**src/rtl/apu_mixer_dac.sv**
```systemverilog
// apu_mixer_dac: frame-based CHANNELS-voice mixer with per-channel and master gain,
// saturating scale to OUT_W bits, and a 1-bit PWM or first-order delta-sigma DAC.
module apu_mixer_dac #(
    parameter int CHANNELS = 4,
    parameter int SAMPLE_W = 4,
    parameter int GAIN_W   = 4,
    parameter int OUT_W    = 8,
    parameter int SHIFT    = 6,
    parameter int MODE     = 0
) (
    input  logic                         apu_clk,
    input  logic                         rst_n,
    input  logic [CHANNELS*SAMPLE_W-1:0] ch_data,
    input  logic [CHANNELS-1:0]          ch_mute,
    input  logic                         cfg_we,
    input  logic [$clog2(CHANNELS):0]    cfg_addr,
    input  logic [GAIN_W-1:0]            cfg_data,
    output logic [OUT_W-1:0]             sample_out,
    output logic                         sample_valid,
    output logic                         clip,
    output logic                         audio_out
);

    localparam int IDX_W  = $clog2(CHANNELS);
    localparam int ACC_W  = IDX_W + SAMPLE_W + GAIN_W;
    localparam int PROD_W = ACC_W + GAIN_W;
    localparam logic [IDX_W:0]   MASTER_ADDR = (IDX_W + 1)'(CHANNELS);
    localparam logic [IDX_W-1:0] LAST_IDX    = IDX_W'(CHANNELS - 1);

    typedef enum logic [1:0] {
        SNAP,
        ACC,
        SCALE
    } state_t;

    state_t                          state_q, state_d;
    logic [IDX_W-1:0]                idx_q, idx_d;
    logic [ACC_W-1:0]                acc_q, acc_d;
    logic [CHANNELS*SAMPLE_W-1:0]    snap_q, snap_d;
    logic [CHANNELS-1:0]             mute_snap_q, mute_snap_d;
    logic [OUT_W-1:0]                sample_q, sample_d;
    logic                            clip_q, clip_d;
    logic                            valid_q, valid_d;
    logic [CHANNELS-1:0][GAIN_W-1:0] gain_q;
    logic [GAIN_W-1:0]               master_q;
    logic                            audio_q;

    logic [SAMPLE_W-1:0] cur_sample;
    logic [ACC_W-1:0]    term;
    logic [PROD_W-1:0]   prod;
    logic [PROD_W-1:0]   scaled;

    // Gain register file: writes land next cycle, so a same-cycle read sees the old gain.
    always_ff @(posedge apu_clk) begin
        if (!rst_n) begin
            gain_q   <= '1;
            master_q <= '1;
        end else if (cfg_we) begin
            if (cfg_addr < MASTER_ADDR) begin
                gain_q[cfg_addr[IDX_W-1:0]] <= cfg_data;
            end else if (cfg_addr == MASTER_ADDR) begin
                master_q <= cfg_data;
            end
        end
    end

    // Mix FSM state and datapath registers; reset abandons any frame in progress.
    always_ff @(posedge apu_clk) begin
        if (!rst_n) begin
            state_q     <= SNAP;
            idx_q       <= '0;
            acc_q       <= '0;
            snap_q      <= '0;
            mute_snap_q <= '0;
            sample_q    <= '0;
            clip_q      <= 1'b0;
            valid_q     <= 1'b0;
        end else begin
            state_q     <= state_d;
            idx_q       <= idx_d;
            acc_q       <= acc_d;
            snap_q      <= snap_d;
            mute_snap_q <= mute_snap_d;
            sample_q    <= sample_d;
            clip_q      <= clip_d;
            valid_q     <= valid_d;
        end
    end

    // Next-state: snapshot inputs, accumulate one channel per cycle, then scale and saturate.
    always_comb begin
        state_d     = state_q;
        idx_d       = idx_q;
        acc_d       = acc_q;
        snap_d      = snap_q;
        mute_snap_d = mute_snap_q;
        sample_d    = sample_q;
        clip_d      = clip_q;
        valid_d     = 1'b0;

        cur_sample = snap_q[int'(idx_q)*SAMPLE_W +: SAMPLE_W];
        term       = ACC_W'(cur_sample) * ACC_W'(gain_q[idx_q]);
        prod       = PROD_W'(acc_q) * PROD_W'(master_q);
        scaled     = prod >> SHIFT;

        unique case (state_q)
            SNAP: begin
                snap_d      = ch_data;
                mute_snap_d = ch_mute;
                acc_d       = '0;
                idx_d       = '0;
                state_d     = ACC;
            end
            ACC: begin
                acc_d = acc_q + (mute_snap_q[idx_q] ? '0 : term);
                if (idx_q == LAST_IDX) begin
                    state_d = SCALE;
                end else begin
                    idx_d = idx_q + 1'b1;
                end
            end
            SCALE: begin
                if ((scaled >> OUT_W) != '0) begin
                    sample_d = '1;
                    clip_d   = 1'b1;
                end else begin
                    sample_d = scaled[OUT_W-1:0];
                    clip_d   = 1'b0;
                end
                valid_d = 1'b1;
                state_d = SNAP;
            end
            default: state_d = SNAP;
        endcase
    end

    generate
        if (MODE == 0) begin : g_pwm
            logic [OUT_W-1:0] cnt_q;
            logic [OUT_W-1:0] duty_q;
            logic [OUT_W-1:0] duty_eff;

            // The duty loaded at counter 0 already governs that first compare of the period.
            assign duty_eff = (cnt_q == '0) ? sample_q : duty_q;

            // PWM: free-running counter, duty latched once per period for glitch-free pulses.
            always_ff @(posedge apu_clk) begin
                if (!rst_n) begin
                    cnt_q   <= '0;
                    duty_q  <= '0;
                    audio_q <= 1'b0;
                end else begin
                    cnt_q   <= cnt_q + 1'b1;
                    if (cnt_q == '0) begin
                        duty_q <= sample_q;
                    end
                    audio_q <= (cnt_q < duty_eff);
                end
            end
        end else begin : g_dsm
            logic [OUT_W-1:0] ds_q;
            logic [OUT_W:0]   ds_sum;

            assign ds_sum = {1'b0, ds_q} + {1'b0, sample_q};

            // First-order delta-sigma: the accumulator carry is the 1-bit output.
            always_ff @(posedge apu_clk) begin
                if (!rst_n) begin
                    ds_q    <= '0;
                    audio_q <= 1'b0;
                end else begin
                    ds_q    <= ds_sum[OUT_W-1:0];
                    audio_q <= ds_sum[OUT_W];
                end
            end
        end
    endgenerate

    assign sample_out   = sample_q;
    assign sample_valid = valid_q;
    assign clip         = clip_q;
    assign audio_out    = audio_q;

endmodule

```
**config.mk**
```make
export PLATFORM = ihp-sg13g2
export DESIGN_NAME = apu_mixer_dac
export DESIGN_NICKNAME = d
export VERILOG_FILES = /design/src/rtl/apu_mixer_dac.sv
export SDC_FILE = /design/constraint.sdc
export NUM_CORES = 1
export LEC_CHECK = 0
export ABC_CLOCK_PERIOD_IN_PS = 2300
export BUFFER_PORTS_ARGS = -buffer_cell sg13g2_buf_1
export CAP_MARGIN = 20
export CORE_MARGIN = 20
export CORE_UTILIZATION = 40
export CTS_BUF_LIST = sg13g2_buf_8
export DETAILED_ROUTE_END_ITERATION = 10
export PLACE_DENSITY_LB_ADDON = 0.25
export RECOVER_POWER = 25
export SYNTH_ARGS = -nofsm -noshare
export SYNTH_HDL_FRONTEND = slang
export SYNTH_SLANG_ARGS = --single-unit
```
**constraint.sdc**
```tcl
create_clock -name apu_clk -period 2.3 [get_ports apu_clk]
set_input_delay 0.46 -clock apu_clk [delete_from_list [all_inputs] [get_ports apu_clk]]
set_output_delay 0.46 -clock apu_clk [all_outputs]
set_load 0.01 [all_outputs]
```
# Word level (Yosys, flattened, before mapping)
# Index checks and enable logic that the tools add are counted.
# classes
n_lt_le_gt_ge,5
addsub,3
n_reduce_logical,7
shift,1
eq_ne,6
n_bitwise,1
n_mul,2
muxes,15
# op_table
cell,count
$pmux 10 s2,1
$bwmux 16,1
$mux 8,2
$shiftx 16x5->4,1
$mul 10x4->14,1
$add 10x8->10,1
$add 8x1->8 const B,1
$bmux 4 s2,1
$demux 4 s2,1
$logic_not 8->1,1
$lt 8x8->1,1
$mul 4x4->8,1
$mux 4,2
$pmux 2 s2,2
$lt 2x3->1 const B,2
$eq 2x2->1 const B,2
$mux 2,2
$ne 2x2->1 const B,2
$reduce_and 2->1,2
$eq 3x3->1 const B,1
$lt 3x3->1 const B,1
$reduce_and 3->1,1
$add 2x1->2 const B,1
$bmux 1 s2,1
7 further kinds,8
# totals
reg_bits,80
out_inout_bits,11

# Logic depth before layout (Yosys ltp)
# Gate-level depths: netlist of the first run.
# logic_depth
depth_word,6
mapped_depth,18
ltp_nobuf,13

# Least setup slack after synthesis of the first run
# Ideal clock, no wire load.
# synth_path
kind,register to register
startpoint,reg idx_q[0]
endpoint,reg acc_q[8]
arrival_time_ps,2257
setup_ps,125
required_ps,2175
setup_slack_ps,-82
path_stages_with_launch,18
n_path_buf,4
path_cell_list,dfrbpq_1 -> buf_16 -> mux4_1 -> buf_8 -> a21o_1 -> a21o_1 -> nand3_1 -> buf_4 -> mux2_2 -> and3_1 -> nor4_2 -> mux2_2 -> nand4_1 -> nand4_1 -> buf_4 -> nand2b_2 -> a221oi_1 -> o21ai_1
# synth_via
elab_chain_len,6
elab_cells_between_ends,9
# synth_rtl
element,line,text
"start, declared",37,"logic [IDX_W-1:0] idx_q, idx_d;"
"start signal, assigned",80,idx_q <= idx_d;
"parallel branches: the longest is 3 deep, another holds $mul 4x4->8",-,
$mux 8 (*),115,acc_d = acc_q + (mute_snap_q[idx_q] ? '0 : term);
$add 10x8->10 (*),115,
$pmux 10 s2 (*),106,unique case (state_q)
"end signal, assigned",72,acc_q <= '0;
"end signal, assigned",81,acc_q <= acc_d;
"end, declared",38,"logic [ACC_W-1:0] acc_q, acc_d;"
# Mark *: on every way between the ends. The select of a mux whose other input is x is not followed.
# A chain may end at the register's enable or synchronous reset.

# Worst setup path after layout of the first run
# layout_path
startpoint,reg idx_q[1]
endpoint,reg acc_q[9]
# Same word-level chain as after synthesis.

==> results.md, run 1 <==
Final layout:
- The antenna cell count is 0.
- The final layout contains around 1.1k nets.
- The library cells used most frequently in the layout, excluding fill and tap cells, are sg13g2_buf_1, sg13g2_nand2_1, sg13g2_o21ai_1.
- The layout cell share with drive strength beyond 1 is 0.0658.
- The filler cells instantiated in the layout total between 1.5k and 2k.
- The leading cell type in the layout, fill and taps excluded is sg13g2_buf_1.
- The area added between synthesis and finish is 14.9%.
- Excluding fillers, the count of instances in the completed layout stands at between 1k and 1.5k.
- At the end of the flow the core is filled with cells to 0.477.

Die:
- 41 I/O pins were placed.
- The number of well taps is 0.
- The floorplan step defined a die boundary enclosing between 40000 and 50000 sq um.
- The die height is around 210 microns.
- The initial core utilization is 0.415.
- The count of standard-cell rows is 44.
- The region available for standard cell placement spans between 20000 and 30000 sq um.
- The die outline width is approximately 210 microns.

Setup path:
- The cell with the largest stage delay on the worst path is sg13g2_mux4_1.
- For the worst flop-to-flop path, the logic depth is 15.
- Along the worst path, the maximum fanout reaches 7.
- The kind of cell with the highest combined delay along the critical path is simple AND/OR/NAND/NOR gates.
- The cell repeated most along the worst path is sg13g2_nand4_1.
- The register-to-register setup slack is -0.15 ns.
- In this design, the stage delay of the slowest critical-path cell is approximately 0.29 ns.
- The arrival time of data at the critical path endpoint is between 2 and 3 ns.
- The number of buffers and inverters on the critical path is 2.
- The worst setup path is captured at a flip-flop.
- The critical path goes through buf_8 -> mux4_1 -> and2_2 -> nand4_1 -> a21oi_1 -> mux2_2 -> a221oi_1 -> nor4_2 -> mux2_2 -> nand4_1 -> nand4_1 -> buf_4 -> o21ai_1 -> a21o_2 -> nand3_1.
- The start-to-end type of the worst setup path is flip-flop to flip-flop.
- Data on the critical path is required at its endpoint by around 2.4 ns.
- The worst register-to-register path begins at idx_q[1].
- The worst setup path is launched from a flip-flop.
- The endpoint identified for the worst register-to-register timing path is acc_q[9].

Power and ir drop:
- In this run the static leakage power is 0.978 uW.
- Across the VDD grid, the largest voltage drop is 7620 uV.
- Power spread over the standard cell area amounts to 261 nW/um^2.

Place:
- The final weighted congestion in routability-driven placement is 0.517.
- Counting tap cells, the placed design contains a total of approximately 1.1k instances.
- The placed wire-length estimate after detailed placement is 17400 microns.
- Buffers placed on the I/O ports in this run total 39.

Global routing:
- The number of antenna violations at the first check in global routing is 0.
- The via count of the first global-routing pass came to 6128.
- The combined global-route utilization of all metal layers is 0.0652.
- For this run the aggregate overflow at the end of global routing stands at 0.
- The first global-routing pass estimated around 35000 microns of wire.
- Entering global routing, the biggest net connects 17 pins.

Hold path:
- The worst hold path was traced through 2 stages.
- For hold timing, the worst endpoint is g_pwm.duty_q[7].
- The worst hold path begins at g_pwm.duty_q[7].
- The worst hold path belongs to the class flip-flop to flip-flop.

Clock tree:
- TritonCTS built the clock tree.
- The total CTS buffers is 17.
- The clock passes through at most 2 buffers.
- The root buffer cell chosen for the clock tree is sg13g2_buf_8.
- The clock reaches the later pin of the worst-skew pair after between 0.2 and 0.25 ns.
- The number of levels in the clock H-tree is 4.
- The register clock-pin slew on the reported worst setup and hold paths is around 0.030 ns.
- CTS saw 80 sinks.

STA:
- Based on the critical path, the design can be clocked at up to 407 MHz.
- The worst pin sits at a relative slew slack of 0.863.
- The final number of max-transition violations is 0.
- Setup repair after global routing could not meet its margin everywhere.
- After layout, the worst setup slack is -0.155 ns.
- The worst clock skew is approximately 0.012 ns.
- The total negative slack for setup checks is -0.622 ns.
- The number of max-fanout violations in the final report came to 1.
- Setup violations remaining at the end of the flow were counted as 5.
- The final critical path time including I/O delays and setup is between 2 and 2.5 ns.
- The final clock period utilization by the worst path is 1.07.
- The final number of hold-violating endpoints is 0.
- The worst-margin pin slew is approximately 0.34 ns.

Synth:
- The proportion of synthesized chip area in sequential cells is 0.331.
- The unique cell type count in the Yosys netlist is between 40 and 50.
- In this run, synthesis produced a sequential element count of 80.
- Synthesis handed over a netlist of between 800 and 900 instances.
- The netlist area before placement is 11800 sq um.
- The mean instance size in the synthesized netlist is approximately 14 sq um.
- The count of yosys warnings during synthesis is 1.

Route:
- The number of routed nets with antenna violations is 0.
- The routed length per instance is 19.7 microns.
- The number of optimization iterations in the first detailed-route pass is 4.
- The routed layout has just over 6k vias.
- The count of unresolved DRC violations after routing is 0.
- For this block, the initial DRC count from the detailed router was ~230.
- The number of vias per cell is ~5.5.
- The total length of routed wires is approximately 22000 microns.

Flow run:
- Across the run, the number of max-cap violations was 0.

Status:
- The final reports fail on max-fanout violations, negative setup slack.
- The run finished, with violations left.
[tightest hold or removal path, stage by stage, from the launching register on]
cell and delay, ns:
sg13g2_dfrbpq_1 0.18, sg13g2_nand2_1 0.03, sg13g2_a21oi_1 0.05
[sequential cells by signal, summed over array words and instances, names as in the netlist]
| name | count |
|---|---|
| acc_q | 10 |
| audio_out | 1 |
| g_pwm.cnt_q | 8 |
| g_pwm.duty_q | 8 |
| gain_q | 16 |
| idx_q | 2 |
| master_q | 4 |
| mute_snap_q | 4 |
| sample_out | 8 |
| sample_valid | 1 |
| snap_q | 16 |
| state_q | 2 |
[power breakdown]
part / switching [uW] / total [uW] / internal [uW]
Sequential: 28.4 / 1920 / 1900
Combinational: 377 / 669 / 292
Clock: 404 / 963 / 558
[stage by stage]
stage                     power, uW  setup slack [ns]  hold WS [ns]  instance area [sq um]
after global routing           3710            -0.303         0.319                  13600
after global placement         2570            -0.186         0.292                  12900
after floorplan                2440           -0.0337         0.278                  12400
final                          3560            -0.155         0.301                  13600
after CTS                      3560            -0.132         0.304                  13400
after detailed placement       2580            -0.244         0.295                  12900
[area by class of cell]
cell class | count | area (sq um) | area share
clock buffers | 17 | 401 | 0.0294
inverters | 46 | 250 | 0.0184
flip-flops and latches | 80 | 3930 | 0.289
repair buffers | 207 | 1600 | 0.118
multi-input cells | 664 | 6760 | 0.497
tie cells | 81 | 588 | 0.0432
clock inverters | 15 | 81.6 | 0.00600
[what timing repair did]
item / 4_1_cts / 5_1_grt
setup endpoints to repair: 7 / 11
pin swaps: 16 / 31
setup buffers: 12 / 16
cloned: 0 / 0
hold buffers: 0 / 0
resized for setup: 9 / 21
[cell families (layout without fill, tap and decap cells)]
logic type | Yosys count | count (layout) | synth area share
AOI/OAI and AO/OA | 198 | 198 | 0.165
xor gates and xnor gates | 58 | 58 | 0.0711
buffers and inverters | 124 | 285 | 0.0995
DFF | 80 | 80 | 0.331
muxes | 21 | 21 | 0.0496
other | 2 | 81 | 0.00123
and+or+nand+nor | 387 | 387 | 0.283
[synthesized netlist by cell type (all sizes together)]
cell    number  area share
mux4        10       0.032
xor2        14       0.017
nor4         6      0.0083
nand3       45       0.034
a21oi       66       0.051
a22oi       18       0.016
and2        22       0.017
o21ai       86       0.066
nor3        13       0.010
a221oi       9       0.011
or2         12      0.0093
nor2b        7      0.0054
dfrbpq      80        0.33
nand3b      11       0.012
a21o        19       0.021
nand2b      18       0.014
nand4       16       0.015
tielo        1     0.00061
and3         6      0.0064
nand2      157       0.097
buf         78       0.078
tiehi        1     0.00061
mux2        11       0.017
xnor2       44       0.054
and4         6      0.0077
nor2        58       0.036
or3          6      0.0064
inv         46       0.021
or4          4      0.0051
[worst max-delay path by stage]
stage,from,end,slack [ns],depth (start not counted)
2_1_floorplan,idx_q[0],acc_q[8],-0.03,17
3_3_place_gp,idx_q[0],acc_q[8],-0.19,16
3_5_place_dp,idx_q[0],acc_q[8],-0.24,16
4_1_cts,idx_q[1],acc_q[8],-0.13,15
5_1_grt,idx_q[0],acc_q[7],-0.30,16
6_report,idx_q[1],acc_q[9],-0.15,15
[metal layers]
layer | vias up | routed length, microns | track usage
Metal1 | 3404 | - | -
Metal2 | 2650 | 11600 | 0.158
Metal3 | 91 | 9780 | 0.108
Metal4 | 2 | 490 | 0
Metal5 | - | 6 | 0
Note: power is estimated with default switching activity, not from simulation.
==> run 2: changes to the inputs <==
BUFFER_PORTS_ARGS = unset   (was -buffer_cell sg13g2_buf_1)
DONT_BUFFER_PORTS = 1   (was unset)
SKIP_LAST_GASP = 1   (was unset)
==> results.md, run 2 (synthesis results as in run 1) <==
Clock tree:
- The clock latency of the later-clocked register in the worst-skew pair is 0.23 ns (about the same).
- The register clock-pin slew on the reported worst setup and hold paths came to 0.03 ns (about the same).
- The total CTS buffers is 17 (unchanged).
- The deepest clock path buffer count is 2 (unchanged).
- The clock net sink count is 80 (unchanged).
- TritonCTS built the clock tree.
- The number of levels in the clock H-tree is 4 (unchanged).
- The tree is rooted in a sg13g2_buf_8.

Global routing:
- The number of antenna violations at the first check in global routing came to 0 (unchanged).
- The combined global-route utilization of all metal layers is 0.0638 (-0.00134).
- The fraction of Metal3 tracks used by global routing was 0.104 (-0.00405).
- The remaining global-route overflow is 0 (unchanged).
- The first-pass GRT wire length is 35000 microns (-1.1%).
- The most crowded layer after global routing is Metal2.
- The global-route track usage on Metal2 is 0.157 (-0.000888).
- The via count of the first global-routing pass is 6044 (-1.4%).
- The Metal4 demand-to-capacity share in global routing is 0 (unchanged).
- The pin count of the biggest net entering global routing came to 37 (+20).

Die:
- The die outline area is 45000 sq um (unchanged).
- The initial core utilization came to 0.415 (unchanged).
- The number of well taps is 0 (unchanged).
- The die outline width is 212 microns (unchanged).
- The count of standard-cell rows is 44 (unchanged).
- The total core area is 28600 sq um (unchanged).
- The die height is 212 microns (unchanged).
- The number of I/O pins is 41 (unchanged).

STA:
- The slack of the critical path is -0.213 ns (-0.0586 ns).
- The worst clock skew is 0.0117 ns (-0.000726 ns).
- The final critical path time including I/O delays and setup is 2.51 ns (+0.0585 ns).
- The worst-margin pin slew came to 0.479 ns (+0.134 ns).
- The total negative slack for setup checks was -0.932 ns (-0.310 ns).
- The final clock period utilization by the worst path is 1.09 (+0.0255).
- The final number of max-transition violations came to 0 (unchanged).
- The setup-violating endpoint count in the final report was 5 (unchanged).
- The achievable clock frequency is 398 MHz (-2.3%).
- The final number of hold-violating endpoints was 0 (unchanged).
- The worst-case hold slack is 0.301 ns (+0.000309 ns).
- The number of max-fanout violations in the final report was 1 (unchanged).
- The remaining max-slew budget at the tightest pin came to 0.809 (-0.0535).
- Setup repair after global routing could not meet its margin everywhere.

Hold path:
- The type of the worst min-delay path is flip-flop to flip-flop.

Final layout:
- The final net count is 1091 (-3.2%).
- The library cell used most frequently in the layout, excluding fill and tap cells, is sg13g2_nand2_1.
- The antenna cell count is 0 (unchanged).
- Compared with the post-synthesis result, the final layout area differs by 13.1%.
- The largest registers in the layout are gain_q: 16 flops, snap_q: 16 flops, acc_q: 10 flops.
- The final design instance area without fill was 13400 sq um (-1.6%).
- The layout cell share with drive strength beyond 1 is 0.0680 (+0.00220).
- In the layout the commonest cells are sg13g2_nand2_1, sg13g2_buf_1, sg13g2_o21ai_1.

Place:
- The placed wire-length estimate after detailed placement is 16700 microns (-3.9%).
- The port buffer count was 0 (-100%).
- The final weighted congestion in routability-driven placement is 0.515 (-0.35%).
- The post-detailed-placement cell area is 12600 sq um (-2.0%).

Power and ir drop:
- The total power came to 3540 uW (-0.38%).
- The total power density per cell area is 264 nW/um^2 (+1.2%).
- The static leakage came to 0.993 uW (+1.5%).
- The maximum VDD drop is 4720 uV (-38%).

Route:
- The number of DRC markers in iteration 0 is 251 (+11%).
- The routed length per instance was 19.8 microns (+0.65%).
- The detailed-route via count is 6021 (-2.0%).
- The count of unresolved DRC violations after routing is 0 (unchanged).
- The number of routed nets with antenna violations is 0 (unchanged).
- The number of vias per cell came to 5.61 (+1.2%).
- The total length of routed wires is 21300 microns (-2.6%).
- The number of optimization iterations in the first detailed-route pass is 4 (unchanged).

Setup path:
- The arrival time of data at the critical path endpoint is 2.62 ns (+0.05 ns).
- The number of buffers and inverters on the critical path is 5 (+3).
- The largest driver fanout on the critical path is 7 (unchanged).
- The peak per-stage delay on the critical path was 0.30 ns (about the same).
- Walking the worst path, the cells encountered are mux4_1 -> buf_2 -> nand3b_1 -> a21o_1 -> nand3_1 -> buf_4 -> mux2_2 -> buf_1 -> buf_1 -> xnor2_1 -> mux2_2 -> a21o_1 -> nand4_1 -> nand4_1 -> buf_4 -> o21ai_1 -> a21o_2 -> nand3_1.
- The kind of start point of the critical path is a flip-flop.
- The cell with the largest stage delay on the worst path is sg13g2_mux4_1.
- The register-to-register setup slack came to -0.21 ns (-0.06 ns).
- The worst setup path is captured at a flip-flop.
- The family of cells with the greatest summed delay on the critical path is multiplexers.
- The required time of the critical path is 2.41 ns (about the same).
- The start-to-end type of the worst setup path is flip-flop to flip-flop.

Flow run:
- The number of max-capacitance violations reported is 0 (unchanged).

Status:
- The run finished, with violations left.
- The final reports fail on max-fanout violations, negative setup slack.
==> run 2: worst reg2reg max path: cells and delay by family (launching register included) <==
| kind | cells | stage delay, ns |
|---|---|---|
| simple gates | 5 | 0.39 |
| buf+inv | 5 | 0.46 |
| mux | 3 | 0.68 |
| flops | 1 | 0.26 |
| xor+xnor | 1 | 0.09 |
| compound gates | 4 | 0.52 |
==> run 2: path summary, 6_finish.rpt <==
path                    from               to  cells past startpoint
max reg2reg         idx_q[0]         acc_q[9]                     18
min          g_pwm.duty_q[7]  g_pwm.duty_q[7]                      2
max                 idx_q[0]         acc_q[9]                     18
min reg2reg  g_pwm.duty_q[7]  g_pwm.duty_q[7]                      2
==> run 2: per-layer routing <==
layer	vias to the layer above	routed length [microns]	part of all wire
Metal4	0	427	0.020
Metal5	-	0	0
Metal1	3331	-	-
Metal2	2611	11500	0.54
Metal3	79	9340	0.44
==> run 2: area by class of cell <==
type / count / area [sq um]
fill: 1799 / 15200
inverter: 46 / 256
clock buffer: 17 / 401
multi-input combinational: 664 / 6780
tie: 81 / 588
sequential: 80 / 3930
timing repair buffer: 171 / 1370
clock inverter: 15 / 81.6
==> run 2: power by group <==
part / switching, uW / internal [uW]
clock network: 403 / 558
registers: 29.2 / 1900
logic: 359 / 296
total: 791 / 2750
==> run 2: timing repair <==
action                     in CTS  in global routing
pin swaps                      11                 27
hold buffers                    0                  0
setup endpoints to repair       6                 11
resized for setup               2                 24
setup buffers                   8                 23
==> run 2: through the flow <==
step            util  std cells  setup slack, ns
6_report       0.469       1074           -0.213
2_1_floorplan      -        949          -0.0337
5_1_grt        0.469       1074           -0.356
4_1_cts        0.461       1054           -0.162
3_5_place_dp   0.441       1014           -0.193
3_3_place_gp   0.441       1014           -0.132
==> run 3: changes to the inputs <==
CORE_ASPECT_RATIO = 0.9   (was unset)
==> results.md, run 3 (synthesis results as in run 1) <==
Clock tree:
- The clock latency of the later-clocked register in the worst-skew pair is 0.24 ns (about the same).
- The deepest clock path buffer count is 2 (unchanged).
- TritonCTS built the clock tree.
- The number of levels in the clock H-tree is 4 (unchanged).
- The register clock-pin slew on the reported worst setup and hold paths came to 0.03 ns (about the same).
- The clock tree root driver cell is sg13g2_buf_8.
- The total CTS buffers is 17 (unchanged).
- The number of buffers inserted for hold repair after clock tree synthesis was 0 (unchanged).
- The clock net sink count is 80 (unchanged).

STA:
- The final number of hold-violating endpoints is 0 (unchanged).
- The final number of max-transition violations is 0 (unchanged).
- The number of max-fanout violations in the final report was 1 (unchanged).
- The remaining max-slew budget at the tightest pin came to 0.869 (+0.0597).
- The final clock period utilization by the worst path is 1.11 (+0.0209).
- The worst clock skew was 0.0106 ns (-0.00118 ns).
- The setup-violating endpoint count in the final report came to 5 (unchanged).
- Setup repair after global routing could not meet its margin everywhere.
- The final critical path time including I/O delays and setup was 2.56 ns (+0.0480 ns).
- The slack of the critical path is -0.261 ns (-0.0480 ns).
- The achievable clock frequency came to 390 MHz (-1.9%).
- The worst-margin pin slew is 0.329 ns (-0.150 ns).

Setup path:
- The critical path goes through mux4_1 -> buf_1 -> a22oi_1 -> o21ai_1 -> buf_1 -> buf_1 -> and2_2 -> a21o_1 -> a221oi_1 -> buf_2 -> nor4_2 -> mux2_2 -> nand4_1 -> nand4_1 -> buf_2 -> buf_1 -> o21ai_1 -> a21o_2 -> nand3_1.
- The capture instance of the worst register-to-register path is acc_q[9].
- STA classifies the critical path endpoint as a flip-flop.
- The most numerous cell type found on the critical path is sg13g2_buf_1.
- STA classifies the critical path startpoint as a flip-flop.
- The largest driver fanout on the critical path is 7 (unchanged).
- The register-to-register setup slack is -0.26 ns (-0.05 ns).
- In this run the critical register-to-register path is launched from idx_q[0].
- The cell with the largest stage delay on the worst path is sg13g2_mux4_1.
- The peak per-stage delay on the critical path is 0.30 ns (about the same).
- The cell count of the worst reg-to-reg path is 19 (+1).
- The required time of the critical path is 2.41 ns (about the same).
- The arrival time of data at the critical path endpoint came to 2.67 ns (+0.05 ns).
- The worst setup path is of the flip-flop to flip-flop kind.

Final layout:
- The final net count is 1110 (+1.7%).
- The antenna cell count came to 0 (unchanged).
- The final design instance area without fill is 13600 sq um (+1.1%).
- The leading cell type in the layout, fill and taps excluded is sg13g2_buf_1.
- The post-layout instance count excluding filler cells is 1093 (+1.8%).
- The area added between synthesis and finish is 14.4%.
- The top cell types in the final layout, fill and taps aside, are sg13g2_buf_1, sg13g2_nand2_1, sg13g2_o21ai_1.
- The layout cell share with drive strength beyond 1 is 0.0704 (+0.00248).
- The largest registers in the layout are gain_q: 16 flops, snap_q: 16 flops, acc_q: 10 flops.

Global routing:
- The pin count of the biggest net entering global routing is 37 (unchanged).
- The number of antenna violations at the first check in global routing is 0 (unchanged).
- The remaining global-route overflow is 0 (unchanged).
- The combined global-route utilization of all metal layers is 0.0649 (+0.00105).
- The via count of the first global-routing pass is 6105 (+1.0%).
- The first-pass GRT wire length is 35000 microns (unchanged).

Die:
- The die outline width is 221 microns (+4.4%).
- The total core area is 28700 sq um (+0.52%).
- The number of well taps is 0 (unchanged).
- The die outline area is 45000 sq um (about the same).
- The die height was 203 microns (-4.2%).
- The initial core utilization is 0.412 (-0.00215).
- The count of standard-cell rows is 42 (-4.5%).
- The number of I/O pins is 41 (unchanged).

Place:
- The total instance count after detailed placement came to 1017 (+0.30%).
- The port buffer count is 0 (unchanged).
- The placed wire-length estimate after detailed placement is 16900 microns (+0.84%).
- The post-detailed-placement cell area is 12600 sq um (about the same).
- The final weighted congestion in routability-driven placement is 0.514 (about the same).

Status:
- The checks that failed: max-fanout violations, negative setup slack.
- The flow ran to the end, but the final reports show violations.

Route:
- The total length of routed wires came to 21700 microns (+2.2%).
- The Metal2 layer wirelength in the final routing is 11000 microns (-4.3%).
- The routed length per instance came to 19.9 microns (+0.41%).
- The number of optimization iterations in the first detailed-route pass came to 5 (+1).
- The number of routed nets with antenna violations is 0 (unchanged).
- The total length of routed Metal4 wires came to 422 microns (-1.2%).
- The number of DRC markers in iteration 0 came to 260 (+3.6%).
- The number of vias per cell was 5.60 (-0.12%).
- The total Metal3 wirelength after detailed routing is 10300 microns (+10%).
- The count of unresolved DRC violations after routing is 0 (unchanged).
- The detailed-route via count is 6120 (+1.6%).

Hold path:
- The min-delay analysis places its worst path in the category primary input to flip-flop.
- The cell depth of the worst hold path came to 1 (-1).
- The path with the worst hold slack has its endpoint at gain_q[9].
- The worst hold path begins at rst_n.

Power and ir drop:
- The maximum VDD drop came to 3480 uV (-26%).
- The static leakage was 0.994 uW (about the same).
- The total power density per cell area was 262 nW/um^2 (-0.87%).

Flow run:
- The number of max-capacitance violations reported was 0 (unchanged).
## run 3: changes by cell type in the layout (fill, tap and decap cells not counted), sizes merged
cell | before | now
buf | 188 | 207
## run 3: worst max path at each step
stage | to | slack, ns | start
floorplan | acc_q[8] | -0.03 | idx_q[0]
global placement | acc_q[9] | -0.18 | idx_q[0]
detailed placement | acc_q[7] | -0.25 | idx_q[0]
CTS | acc_q[7] | -0.22 | idx_q[0]
global route | acc_q[9] | -0.47 | idx_q[0]
finish | acc_q[9] | -0.26 | idx_q[0]
## run 3: layout make-up
class	count	area [sq um]
timing repair buffer	190	1490
clock buffer	17	401
clock inverter	15	81.6
fill	1808	15200
multi-input combinational	664	6810
inverter	46	254
sequential	80	3930
tie	81	588
## run 3: repair_timing
action | 4_1_cts | 5_1_grt
gates resized for setup | 2 | 27
setup endpoints to repair | 6 | 11
setup buffers | 11 | 37
pin swaps | 7 | 56
## run 3: critical path: cells and delay by family, from the launching register on
kind / cells / cell delay, ns
AOI/OAI and AO/OA: 6 / 0.67
buffers and inverters: 6 / 0.57
DFF: 1 / 0.23
muxes: 2 / 0.52
and+or+nand+nor: 5 / 0.44
## run 3: stage by stage
step | utilization | hold slack, ns | setup WS, ns | TNS [ns] | power, uW
finish | 0.472 | 0.299 | -0.261 | -0.974 | 3550
global route | 0.472 | 0.294 | -0.475 | -2.56 | 3710
CTS | 0.459 | 0.305 | -0.218 | -0.815 | 3540
detailed placement | 0.439 | 0.296 | -0.246 | -0.926 | 2550
global placement | 0.439 | 0.292 | -0.183 | -0.571 | 2550
floorplan | - | 0.278 | -0.0337 | -0.0400 | 2440
## run 3: where the power goes
group | internal [uW] | switching (uW)
sequential | 1900 | 28.9
combinational | 300 | 366
clock | 557 | 401
total | 2750 | 796
## run 3: metal layers
layer   GRT usage  up-vias  share of wire
Metal1          -     3374              -
Metal2      0.148     2658           0.51
Metal3      0.114       88           0.47
Metal4          0        0          0.019
Metal5          0        -              0
